File: src/rtl/icache_dcache_mem_arbiter.sv
// Arbitrates the shared block-wide memory port between I-cache refills and
// D-cache refills/writebacks: round-robin, one access in flight at a time.
module icache_dcache_mem_arbiter #(
  parameter int ADDR_W = 28,
  parameter int DATA_W = 128
) (
  input  logic              clock,
  input  logic              reset,
  input  logic              i_read,
  input  logic [ADDR_W-1:0] i_address,
  output logic [DATA_W-1:0] i_readdata,
  output logic              i_busywait,
  input  logic              d_read,
  input  logic              d_write,
  input  logic [ADDR_W-1:0] d_address,
  input  logic [DATA_W-1:0] d_writedata,
  output logic [DATA_W-1:0] d_readdata,
  output logic              d_busywait,
  output logic              mem_read,
  output logic              mem_write,
  output logic [ADDR_W-1:0] mem_address,
  output logic [DATA_W-1:0] mem_writedata,
  input  logic [DATA_W-1:0] mem_readdata,
  input  logic              mem_busywait
);

  typedef enum logic [1:0] {IDLE, REQ, WAIT, DONE} state_t;

  localparam logic OWN_I = 1'b0;
  localparam logic OWN_D = 1'b1;

  state_t            state_q;
  logic              owner_q;
  logic              last_owner_q;
  logic              mem_read_q;
  logic              mem_write_q;
  logic [ADDR_W-1:0] mem_address_q;
  logic [DATA_W-1:0] mem_writedata_q;
  logic [DATA_W-1:0] i_readdata_q;
  logic [DATA_W-1:0] d_readdata_q;

  logic i_pend;
  logic d_pend;
  logic owner_d;

  assign i_pend = i_read;
  assign d_pend = d_read | d_write;

  // On a tie the requester that did not win last time gets the port.
  assign owner_d = d_pend & (~i_pend | (last_owner_q == OWN_I));

  always_ff @(posedge clock or posedge reset) begin
    if (reset) begin
      state_q         <= IDLE;
      owner_q         <= OWN_I;
      last_owner_q    <= OWN_I;
      mem_read_q      <= 1'b0;
      mem_write_q     <= 1'b0;
      mem_address_q   <= '0;
      mem_writedata_q <= '0;
      i_readdata_q    <= '0;
      d_readdata_q    <= '0;
    end else begin
      case (state_q)
        IDLE: begin
          if (i_pend | d_pend) begin
            owner_q <= owner_d;
            state_q <= REQ;
            if (owner_d == OWN_D) begin
              mem_address_q <= d_address;
              if (d_write) begin
                mem_write_q     <= 1'b1;
                mem_writedata_q <= d_writedata;
              end else begin
                mem_read_q <= 1'b1;
              end
            end else begin
              mem_address_q <= i_address;
              mem_read_q    <= 1'b1;
            end
          end
        end
        REQ: begin
          if (mem_busywait) state_q <= WAIT;
        end
        WAIT: begin
          if (!mem_busywait) begin
            mem_read_q   <= 1'b0;
            mem_write_q  <= 1'b0;
            last_owner_q <= owner_q;
            state_q      <= DONE;
            if (mem_read_q) begin
              if (owner_q == OWN_D) d_readdata_q <= mem_readdata;
              else                  i_readdata_q <= mem_readdata;
            end
          end
        end
        DONE: begin
          state_q <= IDLE;
        end
        default: begin
          state_q <= IDLE;
        end
      endcase
    end
  end

  // Stall every pending requester except the owner during its completion cycle.
  assign i_busywait = ~reset & i_pend & ~((state_q == DONE) & (owner_q == OWN_I));
  assign d_busywait = ~reset & d_pend & ~((state_q == DONE) & (owner_q == OWN_D));

  assign mem_read      = mem_read_q;
  assign mem_write     = mem_write_q;
  assign mem_address   = mem_address_q;
  assign mem_writedata = mem_writedata_q;
  assign i_readdata    = i_readdata_q;
  assign d_readdata    = d_readdata_q;

endmodule

File: config.mk
export PLATFORM = asap7
export DESIGN_NAME = icache_dcache_mem_arbiter
export DESIGN_NICKNAME = d
export VERILOG_FILES = /design/src/rtl/icache_dcache_mem_arbiter.sv
export SDC_FILE = /design/constraint.sdc
export NUM_CORES = 1
export LEC_CHECK = 0
export BUFFER_PORTS_ARGS = -buffer_cell BUFx2_ASAP7_75t_R
export CORE_MARGIN = 1
export CORE_UTILIZATION = 35
export CORNER = WC
export CTS_CLUSTER_SIZE = 28
export DETAILED_ROUTE_END_ITERATION = 7
export SLEW_MARGIN = 10
export SYNTH_ARGS = -nofsm -noshare
export SYNTH_HDL_FRONTEND = slang
export SYNTH_SLANG_ARGS = --single-unit
File: constraint.sdc
# times in ps, capacitances in fF
create_clock -name clock -period 4770 [get_ports clock]
set_input_delay 1192.5 -clock clock [delete_from_list [all_inputs] [get_ports clock]]
set_output_delay 1192.5 -clock clock [all_outputs]
set_load 3 [all_outputs]
File: asap7_excerpts/config.mk
# Some lines of asap7/config.mk
# The design's config.mk overrides what is set with ?=.
export DONT_USE_CELLS          = *x1p*_ASAP7* *xp*_ASAP7*
export DONT_USE_CELLS          += SDF* ICG*
export MIN_ROUTING_LAYER       ?= M2
export MIN_CLK_ROUTING_LAYER   ?= M4
export MAX_ROUTING_LAYER       ?= M7
File: asap7_excerpts/tech.lef
# Some lines of asap7/lef/asap7_tech_1x_201209.lef
LAYER M2
  TYPE ROUTING ;
  DIRECTION HORIZONTAL ;
  WIDTH 0.018 ;
  PITCH 0.045 0.036 ;
END M2
LAYER M3
  TYPE ROUTING ;
  DIRECTION VERTICAL ;
  PITCH 0.036 ;
  WIDTH 0.018 ;
END M3
LAYER M4
  TYPE ROUTING ;
  DIRECTION HORIZONTAL ;
  PITCH 0.048 ;
  WIDTH 0.024 ;
END M4
LAYER M5
  TYPE ROUTING ;
  DIRECTION VERTICAL ;
  PITCH 0.048 ;
  WIDTH 0.024 ;
END M5
LAYER M6
  TYPE ROUTING ;
  DIRECTION HORIZONTAL ;
  PITCH 0.064 ;
  WIDTH 0.032 ;
END M6
LAYER M7
  TYPE ROUTING ;
  DIRECTION VERTICAL ;
  PITCH 0.064 ;
  WIDTH 0.032 ;
  TYPE ROUTING ;
  DIRECTION VERTICAL ;
END M7
# Some lines of asap7/lef/asap7sc7p5t_28_R_1x_220121a.lef
SITE asap7sc7p5t
  CLASS CORE ;
  SIZE 0.054 BY 0.270 ;
END asap7sc7p5t
File: asap7_excerpts/setRC.tcl
# Some lines of asap7/setRC.tcl
# kohm/um and fF/um, for estimates until the routed wires are extracted.
set_layer_rc -layer M2 -resistance 4.62311E-02 -capacitance 1.84542E-01
set_layer_rc -layer M3 -resistance 3.63251E-02 -capacitance 1.53955E-01
set_layer_rc -layer M4 -resistance 2.03083E-02 -capacitance 1.89434E-01
set_layer_rc -layer M5 -resistance 1.93005E-02 -capacitance 1.71593E-01
set_layer_rc -layer M6 -resistance 1.18619E-02 -capacitance 1.76146E-01
set_layer_rc -layer M7 -resistance 1.25311E-02 -capacitance 1.47030E-01
set_wire_rc -signal -resistance 3.23151E-02 -capacitance 1.73323E-01
set_wire_rc -clock -resistance 5.13971E-02 -capacitance 1.44549E-01
File: asap7_excerpts/cells.lib
/* An excerpt, not the whole library; the values are those that the flow read. Cells: for some kinds
   of gate, the type with the most instances after synthesis of run 1. It also covers part of the
   worst setup path after synthesis of run 1. Delay tables are given for some arcs of that path, cut
   to the rows and columns near its slews and loads. Of an arc's conditions, only those that set its
   delay on the path are kept. Further tables are examples, with their first few index points only.
   All files have the units and conditions of the first. Everything else is left out. */
/* asap7/lib/NLDM/asap7sc7p5t_INVBUF_RVT_SS_nldm_220122.lib.gz */
library (asap7sc7p5t_INVBUF_RVT_SS_nldm_211120) {
  delay_model : table_lookup;
  capacitive_load_unit (1,ff);
  leakage_power_unit : "1pW";
  time_unit : "1ps";
  voltage_unit : "1V";
  nom_temperature : 100;
  nom_voltage : 0.63;
  operating_conditions (PVT_0P63V_100C) {
    process : 1;
    temperature : 100;
    voltage : 0.63;
  }
  lu_table_template (delay_template_7x7_x1) {
    variable_1 : input_net_transition;
    variable_2 : total_output_net_capacitance;
  }
  cell (BUFx2_ASAP7_75t_R) {
    area : 0.0729;
    pin (Y) {
      direction : output;
      function : "A";
      timing () {
        related_pin : "A";
        timing_sense : positive_unate;
        timing_type : combinational;
        cell_rise (delay_template_7x7_x1) {
          index_1 ("80, 160, 320");
          index_2 ("1.44, 2.88, 5.76, 11.52");
          values ( \
            "46.8935, 52.3365, 62.1418, 80.8792", \
            "60.9308, 66.7068, 76.5867, 95.437", \
            "79.8397, 86.3696, 96.8407, 115.442" \
          );
        }
      }
    }
    pin (A) {
      direction : input;
      capacitance : 0.5065;
    }
  }
  cell (INVx1_ASAP7_75t_R) {
    area : 0.04374;
    leakage_power () {
      value : 707.158;
    }
    pin (Y) {
      direction : output;
      function : "!A";
      timing () {
        related_pin : "A";
        timing_sense : negative_unate;
        timing_type : combinational;
        cell_rise (delay_template_7x7_x1) {
          index_1 ("5, 10, 20");
          index_2 ("23.04, 46.08");
          values ( \
            "152.711, 299.817", \
            "154.471, 301.598", \
            "158.116, 305.027" \
          );
        }
      }
    }
    pin (A) {
      direction : input;
      capacitance : 0.578766;
    }
  }
}
/* asap7/lib/NLDM/asap7sc7p5t_OA_RVT_SS_nldm_211120.lib.gz */
library (asap7sc7p5t_OA_RVT_SS_nldm_211120) {
  lu_table_template (delay_template_7x7_x1) {
    variable_1 : input_net_transition;
    variable_2 : total_output_net_capacitance;
  }
  cell (OA211x2_ASAP7_75t_R) {
    area : 0.11664;
    pin (Y) {
      direction : output;
      function : "(A1 * B * C) + (A2 * B * C)";
      timing () {
        related_pin : "B";
        timing_sense : positive_unate;
        timing_type : combinational;
        when : "(A1 * !A2 * C)";
        cell_rise (delay_template_7x7_x1) {
          index_1 ("160, 320");
          index_2 ("1.44, 2.88");
          values ( \
            "69.511, 76.3504", \
            "85.0829, 92.5913" \
          );
        }
      }
    }
    pin (A1) {
      direction : input;
      capacitance : 0.452518;
    }
    pin (A2) {
      direction : input;
      capacitance : 0.481403;
    }
    pin (B) {
      direction : input;
      capacitance : 0.364942;
    }
    pin (C) {
      direction : input;
      capacitance : 0.375156;
    }
  }
  cell (OA21x2_ASAP7_75t_R) {
    area : 0.10206;
    leakage_power () {
      value : 2495.68;
    }
    pin (Y) {
      direction : output;
      function : "(A1 * B) + (A2 * B)";
    }
    pin (A1) {
      direction : input;
      capacitance : 0.513005;
    }
    pin (A2) {
      direction : input;
      capacitance : 0.542924;
    }
    pin (B) {
      direction : input;
      capacitance : 0.531608;
    }
  }
}
/* asap7/lib/NLDM/asap7sc7p5t_SEQ_RVT_SS_nldm_220123.lib */
library (asap7sc7p5t_SEQ_RVT_SS_nldm_220123) {
  power_lut_template (passive_power_template_7x1) {
    variable_1 : input_transition_time;
  }
  cell (DFFASRHQNx1_ASAP7_75t_R) {
    area : 0.37908;
    leakage_power () {
      value : 4004.39;
    }
    pin (QN) {
      direction : output;
      function : "IQN";
    }
    pin (CLK) {
      direction : input;
      capacitance : 0.433982;
      internal_power () {
        when : "(!D * !RESETN * !SETN * !QN)";
        rise_power (passive_power_template_7x1) {
          index_1 ("5, 10");
          values ( \
            "0.212268, 0.210696" \
          );
        }
      }
    }
    pin (D) {
      direction : input;
      capacitance : 0.527811;
    }
    pin (RESETN) {
      direction : input;
      capacitance : 0.704025;
    }
    pin (SETN) {
      direction : input;
      capacitance : 1.02641;
    }
    ff (IQN,IQNN) {
      clear : "!SETN";
      clocked_on : "CLK";
      next_state : "!D";
      preset : "!RESETN";
    }
  }
}
== The excerpt's cells in the synthesized netlist of run 1 ==
Cells by type
  INVx1: number 421, area 18.415 um^2
  DFFASRHQNx1: number 418, area 158.455 um^2
  OA21x2: number 414, area 42.253 um^2
  BUFx2: number 51, area 3.718 um^2
  OA211x2: number 30, area 3.499 um^2
  other types (16): number 517, area 50.447 um^2
  all cells: number 1851, area 276.787 um^2

== Worst setup path after synthesis of run 1, arc by arc ==
No wires, ideal clock.
Start of the path
  path type: input to output
  arrival at the input port: 1192.5 ps
Arc by arc
  INVx1: arc A->Y, transitions fall->rise, input transition 0.0 ps, load capacitance 295.02 fF, arc delay 1887.3 ps
  OA211x2: arc B->Y, transitions rise->rise, input transition 4162.6 ps, load capacitance 0.51 fF, arc delay 443.8 ps
  BUFx2: arc A->Y, transitions rise->rise, input transition 161.6 ps, load capacitance 3.00 fF, arc delay 67.3 ps
End of the path
  data arrival time: 3590.9 ps
  data required time: 3577.5 ps
  setup slack: -13.4 ps

==> impl_metrics.csv, run 1 <==
group,metric,value,unit
timing,period_share,54.9,%
cts,clockRootBuffer,"BUFx8",
route,drtIter0Drc,511,
cts,cts_tree,"done",
global_routing,grt_pass1_wl,10800,um
floorplan,start_util,35.4,%
yosys,postSynthCellCount,1851,
placed_design,portBuffers,733,
worst_setup_path,critPathLaunchType,"input pin",
timing,setup_ws,2152,ps
timing,timing.fmax,382,MHz
route,via_per_inst,6.28,
cts,htreeDepth,1,
worst_setup_path,worstPathRequired,3578,ps
yosys,yosys-top-cells-count,"INVx1, DFFASRHQNx1, NAND2x1, OA21x2, BUFx2",
cts,cts_resized,0,
final_layout,drive_gt1_share,42.2,%
status,status,"finished clean",
global_routing,grt_max_degree,84,
final_layout,final_nets,3262,
hold_path,min_path_type,"register to register",
yosys,synth_top_area_cell,"DFFASRHQNx1",
timing,layout_min_cycle_time,2618,ps
worst_setup_path,crit_path_max_fanout,64,
global_routing,grt_usage,9.30,%
final_layout,num-fill-cells,4055,
placed_design,postPlaceCellArea,345,um2
cts,numClockSinks,418,
power_and_ir_drop,irDropWorstVdd,0.000539,V
floorplan,die_w,30.1,um
yosys,ys_async_sr_fraction,100,%
cts,clk_latency,139,ps
timing,finalHoldViolCount,0,
timing,final.setup.tns,0,ps
yosys,synth-seq-cells,418,
worst_setup_path,end_kind,"output port",
floorplan,dieHeight,30.1,um
worst_setup_path,critPathKind,"input pin to output port",
timing,rsz0062_at_grt,"no",
yosys,ys_warn_count,1,
floorplan,num_rows,103,
run,cap_violations,0,
yosys,synth_comb_area_leader,"compound AO/OA/AOI/OAI gates",
yosys,yosys.area_share.simple,13.4,%
yosys,netlist_area,277,um2
route,firstDrtPassIters,4,
final_layout,synthToLayoutAreaGrowth,28.4,%
route,vias,20197,
worst_setup_path,arrival,1425,ps
yosys,yosys.area.top_type_share,57.2,%
power_and_ir_drop,p_leak,3130,nW
yosys,synth_most_common_cell,"INVx1",
route,ant_nets,0,
timing,slew_headroom,19.2,%
cts,cts_buffer_depth,3,
cts,ctsHoldBuffers,0,
floorplan,core-area,781,um2
yosys,ys_seq_area_share,57.2,%
cts,cts_buffers,25,
yosys,synth-main-ff-cell,"DFFASRHQNx1",
route,drcViolationCount,0,
yosys,synth-xor-area-share,0.0579,%
route,avgRoutedWirePerCell,2.28,um
global_routing,grt_pass1_vias,18843,
yosys,ys_top_cells_by_area,"DFFASRHQNx1, OA21x2, NAND2x1",
timing,maxSlewViolCount,0,
timing,setup-violations-final,0,
placed_design,gp_congestion,0.592,
timing,skew,15.7,ps
cts,cts_setup_buffers,0,
cts,clk_pin_slew,25,ps
floorplan,die-area,907,um2
power_and_ir_drop,p_per_area,1280,nW/um2
placed_design,dp_hpwl,5580,um
placed_design,dp_slack,2157,ps
floorplan,io_pins,734,
yosys,ys_types,21,
power_and_ir_drop,p_total,0.453,mW
final_layout,antenna_cells,0,
yosys,synth-compound-area-share,17.8,%
final_layout,design_area,355,um2
yosys,synth_fa_ha_area_share,0,%
timing,worst-slew-pin-transition,259,ps
route,wirelength,7340,um
global_routing,grt.overflow.total,0,
yosys,synth.avg_cell_area,0.150,um2
critical path: stages:
cell     delay, ps
BUFx2           29
INVx6           42
OA211x2         97
BUFx2           40
layout make-up:
cell class	instances	area, um2	share of cell area [%]
Inverter	422	18.5	5.22
Timing Repair Buffer	756	55.9	15.7
Clock buffer	38	9.67	2.72
Tap cell	258	7.52	2.12
Clock inverter	5	0.685	0.193
Multi-Input combinational cell	903	86.3	24.3
Sequential cell	418	158	44.6
Tie cell	418	18.3	5.14
state kept, by name, indices dropped and copies added, names as in the netlist:
signal / cells
d_readdata: 128
i_readdata: 128
last_owner_q: 1
mem_address: 28
mem_read: 1
mem_write: 1
mem_writedata: 128
owner_q: 1
state_q: 2
layer usage:
layer | up-vias | wire length, um | track usage [%]
M3 | 1505 | 3060 | 16.2
M4 | 403 | 1260 | 6.53
M6 | 4 | 4 | 0
M1 | 7325 | - | -
M7 | - | 0 | 0
M5 | 12 | 502 | 3.49
M2 | 10948 | 2510 | 20.3
logic make-up after synthesis:
group,Yosys count
AND/OR/NAND/NOR,422
buffers and inverters,529
XOR/XNOR,1
other,1
flip-flops,418
AO/OA/AOI/OAI,480
power by group:
part | leakage [nW] | internal, mW | switching, mW | total [mW]
clock | 213 | 0.0335 | 0.0284 | 0.0621
sequential | 1130 | 0.146 | 0.0293 | 0.176
combinational | 1790 | 0.103 | 0.110 | 0.215
total | 3130 | 0.283 | 0.168 | 0.453
final timing paths:
check | start | depth (start not counted) | slack (ps) | end
min in group asynchronous | reset | 2 | 1086 | mem_writedata[116]
min reg2reg | mem_write | 1 | 87 | mem_write
max in group asynchronous | reset | 5 | 3145 | d_readdata[101]
max | reset | 4 | 2152 | d_busywait
max reg2reg | owner_q | 7 | 3847 | i_readdata[99]
min | mem_write | 1 | 87 | mem_write
cell usage in the layout (no fill, tap or decap), types with 2 or more instances in the layout:
| cell type | instances |
|---|---|
| AND3x1 | 2 |
| AO21x1 | 31 |
| BUFx10 | 4 |
| BUFx16f | 22 |
| BUFx2 | 741 |
| BUFx3 | 2 |
| BUFx4f | 2 |
| BUFx5 | 11 |
| BUFx6f | 3 |
| BUFx8 | 9 |
| DFFASRHQNx1 | 418 |
| INVx1 | 420 |
| INVx3 | 3 |
| INVx6 | 2 |
| NAND2x1 | 414 |
| NOR2x1 | 2 |
| OA211x2 | 30 |
| OA21x2 | 414 |
| OR2x2 | 2 |
| OR5x1 | 2 |
| TIEHIx1 | 418 |
stage by stage:
stage                     utilization (%)  hold slack (ps)  instances
after floorplan                         -             82.2       2268
after CTS                            45.5             87.0       3216
final                                45.5             86.9       3218
after global placement               44.2             86.3       3173
after global routing                 45.5             90.0       3218
after detailed placement             44.2             87.0       3173
No activity file was read; power rests on OpenSTA's default activity.
==> run 2, diff against run 1 <==
--- a/config.mk
+++ b/config.mk
@@ -5,6 +5,7 @@
 export SDC_FILE = /design/constraint.sdc
 export NUM_CORES = 1
 export LEC_CHECK = 0
+export ABC_AREA = 1
 export BUFFER_PORTS_ARGS = -buffer_cell BUFx2_ASAP7_75t_R
 export CORE_MARGIN = 1
 export CORE_UTILIZATION = 35
==> constraint.sdc (replaced) <==
# times in ps, capacitances in fF
create_clock -name clock -period 2230 [get_ports clock]
set_input_delay 557.5 -clock clock [delete_from_list [all_inputs] [get_ports clock]]
set_output_delay 557.5 -clock clock [all_outputs]
set_load 3 [all_outputs]
==> run 2 against run 1 <==
  * Worst hold slack better by 4.0 ps
  * Count of clock-buffer cells in the layout grew 4
  * Global-route usage is 0.63 points higher
  * Wire length grew 17%
  * Die area rose by 12%
  * Combinational power rose by 150%
  * Final area grew 11%
  * Power grew 120%
  * Clock skew increased by 1.8 ps
  * Critical endpoint unchanged
  * Largest cell class unchanged
==> impl_metrics.csv, run 2 <==
group,metric,value,unit
floorplan,io_pins,734,
floorplan,die-area,1010,um2
timing,skew,17.5,ps
yosys,postSynthCellCount,2209,
yosys,ys_warn_count,1,
placed_design,dp_slack,844,ps
yosys,yosys-top-cells-count,"OAI21x1, INVx1, DFFASRHQNx1",
timing,timing.fmax,726,MHz
global_routing,grt.overflow.total,0,
global_routing,grt_pass1_vias,21022,
yosys,synth_top_area_cell,"DFFASRHQNx1",
yosys,ys_types,24,
worst_setup_path,critPathKind,"input pin to output port",
worst_setup_path,worstPathRequired,1673,ps
route,ant_nets,0,
cts,ctsHoldBuffers,0,
cts,htreeDepth,1,
route,firstDrtPassIters,4,
yosys,netlist_area,311,um2
worst_setup_path,critPathLaunchType,"input pin",
timing,worst-slew-pin-transition,276,ps
worst_setup_path,crit_top_cell,"BUFx2",
floorplan,num_rows,110,
yosys,synth.avg_cell_area,0.141,um2
final_layout,num-fill-cells,4748,
yosys,synth_most_common_cell,"OAI21x1",
worst_setup_path,cpPeakStageDelay,102,ps
power_and_ir_drop,irDropWorstVdd,0.000865,V
floorplan,die_w,31.8,um
yosys,ys_seq_area_share,50.9,%
final_layout,synthToLayoutAreaGrowth,26.6,%
timing,rsz0062_at_grt,"no",
worst_setup_path,cp_cell_sequence,"BUFx2 -> NOR2x1 -> BUFx5 -> INVx1 -> AND3x1 -> BUFx2",
cts,clk_latency,143,ps
global_routing,grt_usage,9.93,%
yosys,yosys.area.top_type_share,50.9,%
yosys,synth-main-ff-cell,"DFFASRHQNx1",
cts,cts_buffers,26,
cts,cts_setup_buffers,0,
final_layout,final_nets,3592,
cts,cts_resized,0,
worst_setup_path,cp_slowest_cell,"BUFx5",
final_layout,drive_gt1_share,25.2,%
timing,setup_ws,853,ps
timing,layout_min_cycle_time,1377,ps
global_routing,grt_pass1_wl,12600,um
worst_setup_path,crit_path_max_fanout,60,
floorplan,core-area,884,um2
yosys,ys_top_cells_by_area,"DFFASRHQNx1, OAI21x1, INVx1",
route,via_per_inst,6.46,
cts,clk_pin_slew,24,ps
run,cap_violations,0,
yosys,synth-seq-cells,418,
cts,cts_tree,"done",
worst_setup_path,arrival,820,ps
final_layout,multi_input_area,109,um2
final_layout,final_cell_mix,"OAI21x1, BUFx2, INVx1, DFFASRHQNx1, TIEHIx1",
timing,maxSlewViolCount,0,
yosys,ys_async_sr_fraction,100,%
timing,setup-violations-final,0,
timing,finalHoldViolCount,0,
placed_design,gp_congestion,0.591,
route,drtIter0Drc,477,
placed_design,portBuffers,733,
hold_path,min_path_type,"register to register",
global_routing,grt_max_degree,69,
route,vias,23057,
timing,slew_headroom,13.9,%
route,avgRoutedWirePerCell,2.40,um
floorplan,start_util,35.2,%
final_layout,antenna_cells,0,
route,drcViolationCount,0,
final_layout,seqCellArea,158,um2
cts,clockRootBuffer,"BUFx8",
timing,period_share,61.8,%
cts,cts_buffer_depth,3,
route,wirelength,8580,um
timing,final.setup.tns,0,ps
status,status,"finished clean",
power_and_ir_drop,p_per_area,2500,nW/um2
placed_design,dp_hpwl,6410,um
final_layout,layout_commonest_cell,"OAI21x1",
floorplan,dieHeight,31.8,um
worst_setup_path,end_kind,"output port",
cts,numClockSinks,418,
power_and_ir_drop,p_leak,3460,nW
-- run 2: worst max-delay path: cells and delay by family --
kind / cells / cell delay [ps]
buffers and inverters: 4 / 205
and+or+nand+nor: 2 / 53
-- run 2: logic make-up (layout without fill, tap and decap cells) --
kind of cell | Yosys count | count (layout) | share of synthesized area, %
AO/OA/AOI/OAI | 860 | 860 | 32.2
XOR/XNOR | 1 | 1 | 0.0516
buffers and inverters | 855 | 1523 | 13.9
flip-flops | 418 | 418 | 50.9
other | 1 | 418 | 0.0141
AND/OR/NAND/NOR | 74 | 74 | 2.84
-- run 2: path summary, 6_finish.rpt --
| check | endpoint | cells past startpoint | from | slack, ps |
|---|---|---|---|---|
| max in group asynchronous | d_readdata[124] | 5 | reset | 1283 |
| setup / recovery | d_busywait | 6 | d_write | 853 |
| hold reg to reg | mem_write | 1 | mem_write | 91 |
| setup reg to reg | i_readdata[67] | 6 | state_q[0] | 1402 |
| hold / removal | mem_write | 1 | mem_write | 91 |
| min in group asynchronous | d_readdata[45] | 2 | reset | 434 |
-- run 2: stage by stage --
step                      cell area [um2]  power (mW)  util, %  hold WS (ps)  instances
after floorplan                       329       0.709        -          81.0       2626
after global placement                382       0.846     43.3          89.5       3522
after detailed placement              382       0.848     43.3          90.6       3522
after CTS                             394       0.992     44.6          90.6       3570
after global routing                  394        1.02     44.6          94.0       3570
final                                 394       0.983     44.6          90.9       3570
-- run 2: per-layer routing --
layer | global-route usage [%] | routed length, um | up-vias
M4 | 3.66 | 921 | 546
M5 | 4.29 | 723 | 2
M7 | 0 | 7 | -
M6 | 0 | 0 | 2
M1 | - | - | 8393
M3 | 19.3 | 3960 | 1439
M2 | 21.9 | 2970 | 12675
-- run 2: cell type report --
type,count,share of cell area (%)
sequential,418,40.2
timing repair buffer,768,14.5
multi-input combinational,935,27.7
tie,418,4.64
clock inverter,6,0.133
clock buffer,42,2.74
tap,276,2.04
inverter,707,7.93
-- run 2: report_power, final --
part	switching (mW)	internal [mW]	total, mW
logic	0.357	0.169	0.528
registers	0.0233	0.286	0.310
clock network	0.0640	0.0801	0.144
total	0.445	0.535	0.983
==> run 3, diff against run 2 <==
==> constraint.sdc (replaced) <==
# times in ps, capacitances in fF
create_clock -name clock -period 1120 [get_ports clock]
set_input_delay 280 -clock clock [delete_from_list [all_inputs] [get_ports clock]]
set_output_delay 280 -clock clock [all_outputs]
set_load 3 [all_outputs]
==> run 3 against run 2 <==
  * Worst hold slack worse by 5.9 ps
  * Non-clock buffer count is 2 higher
  * Clock skew is 0.97 ps lower
  * Sequential power is 99% higher
  * Power is 98% higher
  * Register-to-register slack worse by 960 ps
  * Count of clock-buffer cells in the layout is 3 lower
  * First-iteration DRC count is 3.4% higher
  * Largest cell class unchanged
==> impl_metrics.csv, run 3 (synthesis results as in run 2) <==
group,metric,value,unit
status,status,"finished clean",
placed_design,portBuffers,733,
cts,clk_pin_slew,23,ps
cts,cts_buffer_depth,3,
worst_setup_path,crit_top_cell,"BUFx2",
route,firstDrtPassIters,4,
cts,cts_buffers,27,
final_layout,synthToLayoutAreaGrowth,26.8,%
cts,cts_setup_buffers,0,
cts,htreeDepth,1,
timing,rsz0062_at_grt,"no",
cts,numClockSinks,418,
floorplan,die-area,1010,um2
final_layout,num-fill-cells,4718,
timing,layout_min_cycle_time,738,ps
timing,finalHoldViolCount,0,
timing,final.setup.tns,0,ps
floorplan,start_util,35.2,%
worst_setup_path,cpPeakStageDelay,50,ps
final_layout,final_util,44.6,%
global_routing,grt_usage,9.93,%
placed_design,gp_congestion,0.575,
floorplan,dieHeight,31.8,um
worst_setup_path,arrival,458,ps
cts,cts_resized,0,
timing,worst-slew-pin-transition,292,ps
power_and_ir_drop,p_leak,3460,nW
global_routing,grt_pass1_vias,21010,
worst_setup_path,end_kind,"output port",
floorplan,num_rows,110,
floorplan,io_pins,734,
worst_setup_path,cp_slowest_cell,"AND3x1",
run,cap_violations,0,
placed_design,dp_cells,3522,
power_and_ir_drop,p_per_area,4940,nW/um2
timing,timing.fmax,1350,MHz
final_layout,final_cells,3572,
power_and_ir_drop,irDropWorstVdd,0.00157,V
timing,slew_headroom,8.77,%
worst_setup_path,critPathLaunchType,"input pin",
timing,setup_ws,382,ps
final_layout,final_cell_mix,"OAI21x1, BUFx2, INVx1, DFFASRHQNx1, TIEHIx1",
worst_setup_path,cp_cell_sequence,"BUFx2 -> CKINVDCx14 -> AND3x1 -> BUFx2",
hold_path,min_path_type,"register to register",
route,drtIter0Drc,493,
floorplan,core-area,884,um2
cts,clk_latency,142,ps
placed_design,dp_hpwl,6370,um
final_layout,layout_commonest_cell,"OAI21x1",
timing,skew,16.5,ps
final_layout,drive_gt1_share,25.2,%
route,via_per_inst,6.45,
placed_design,dp_slack,320,ps
cts,cts_tree,"done",
worst_setup_path,worstPathRequired,840,ps
final_layout,final_nets,3595,
timing,period_share,65.9,%
cts,clockRootBuffer,"BUFx8",
power_and_ir_drop,p_total,1.95,mW
route,wirelength,8530,um
cts,ctsHoldBuffers,0,
final_layout,antenna_cells,0,
timing,setup-violations-final,0,
route,ant_nets,0,
route,vias,23035,
route,drcViolationCount,0,
worst_setup_path,critPathKind,"input pin to output port",
route,avgRoutedWirePerCell,2.39,um
global_routing,grt_max_degree,85,
worst_setup_path,crit_path_max_fanout,30,
global_routing,grt.overflow.total,0,
global_routing,grt_pass1_wl,12600,um
floorplan,die_w,31.8,um
timing,maxSlewViolCount,0,
run 3: through the flow:
stage | instance area (um2) | hold WS [ps]
floorplan | 329 | 81.0
CTS | 394 | 85.9
global route | 394 | 92.1
global placement | 383 | 85.3
detailed placement | 383 | 85.9
finish | 394 | 85.0
run 3: per-layer routing:
layer / global-route usage [%] / routed length, um / up-vias
M1: - / - / 8398
M4: 3.80 / 937 / 556
M2: 22.1 / 2930 / 12613
M6: 0 / 0 / 2
M5: 3.91 / 695 / 2
M3: 19.3 / 3960 / 1464
M7: 0 / 0 / -
run 3: layout make-up:
cell class | count | area [um2] | area share (%)
Sequential cell | 418 | 158 | 40.2
Multi-Input combinational cell | 935 | 109 | 27.7
Timing Repair Buffer | 770 | 58.0 | 14.7
Inverter | 707 | 31.4 | 7.97
Tie cell | 418 | 18.3 | 4.64
Clock buffer | 39 | 9.87 | 2.50
Tap cell | 276 | 8.05 | 2.04
Clock inverter | 9 | 1.06 | 0.270
run 3: worst paths after layout:
kind / startpoint / end / slack, ps / cells after the start
max: reset / d_busywait / 382 / 4
min: mem_write / mem_write / 85 / 1
max reg2reg: state_q[0] / i_readdata[70] / 443 / 5
min reg2reg: mem_write / mem_write / 85 / 1
max in group asynchronous: reset / i_readdata[125] / 641 / 4
min in group asynchronous: reset / i_readdata[21] / 165 / 2
run 3: power by group:
part | switching, mW | internal (mW) | leakage, nW
registers | 0.0462 | 0.569 | 940
logic | 0.713 | 0.341 | 2300
clock network | 0.129 | 0.148 | 225
run 3: critical path, delay by kind of cell:
family        cells  cell delay [ps]
buf+inv           3              111
simple gates      1               50
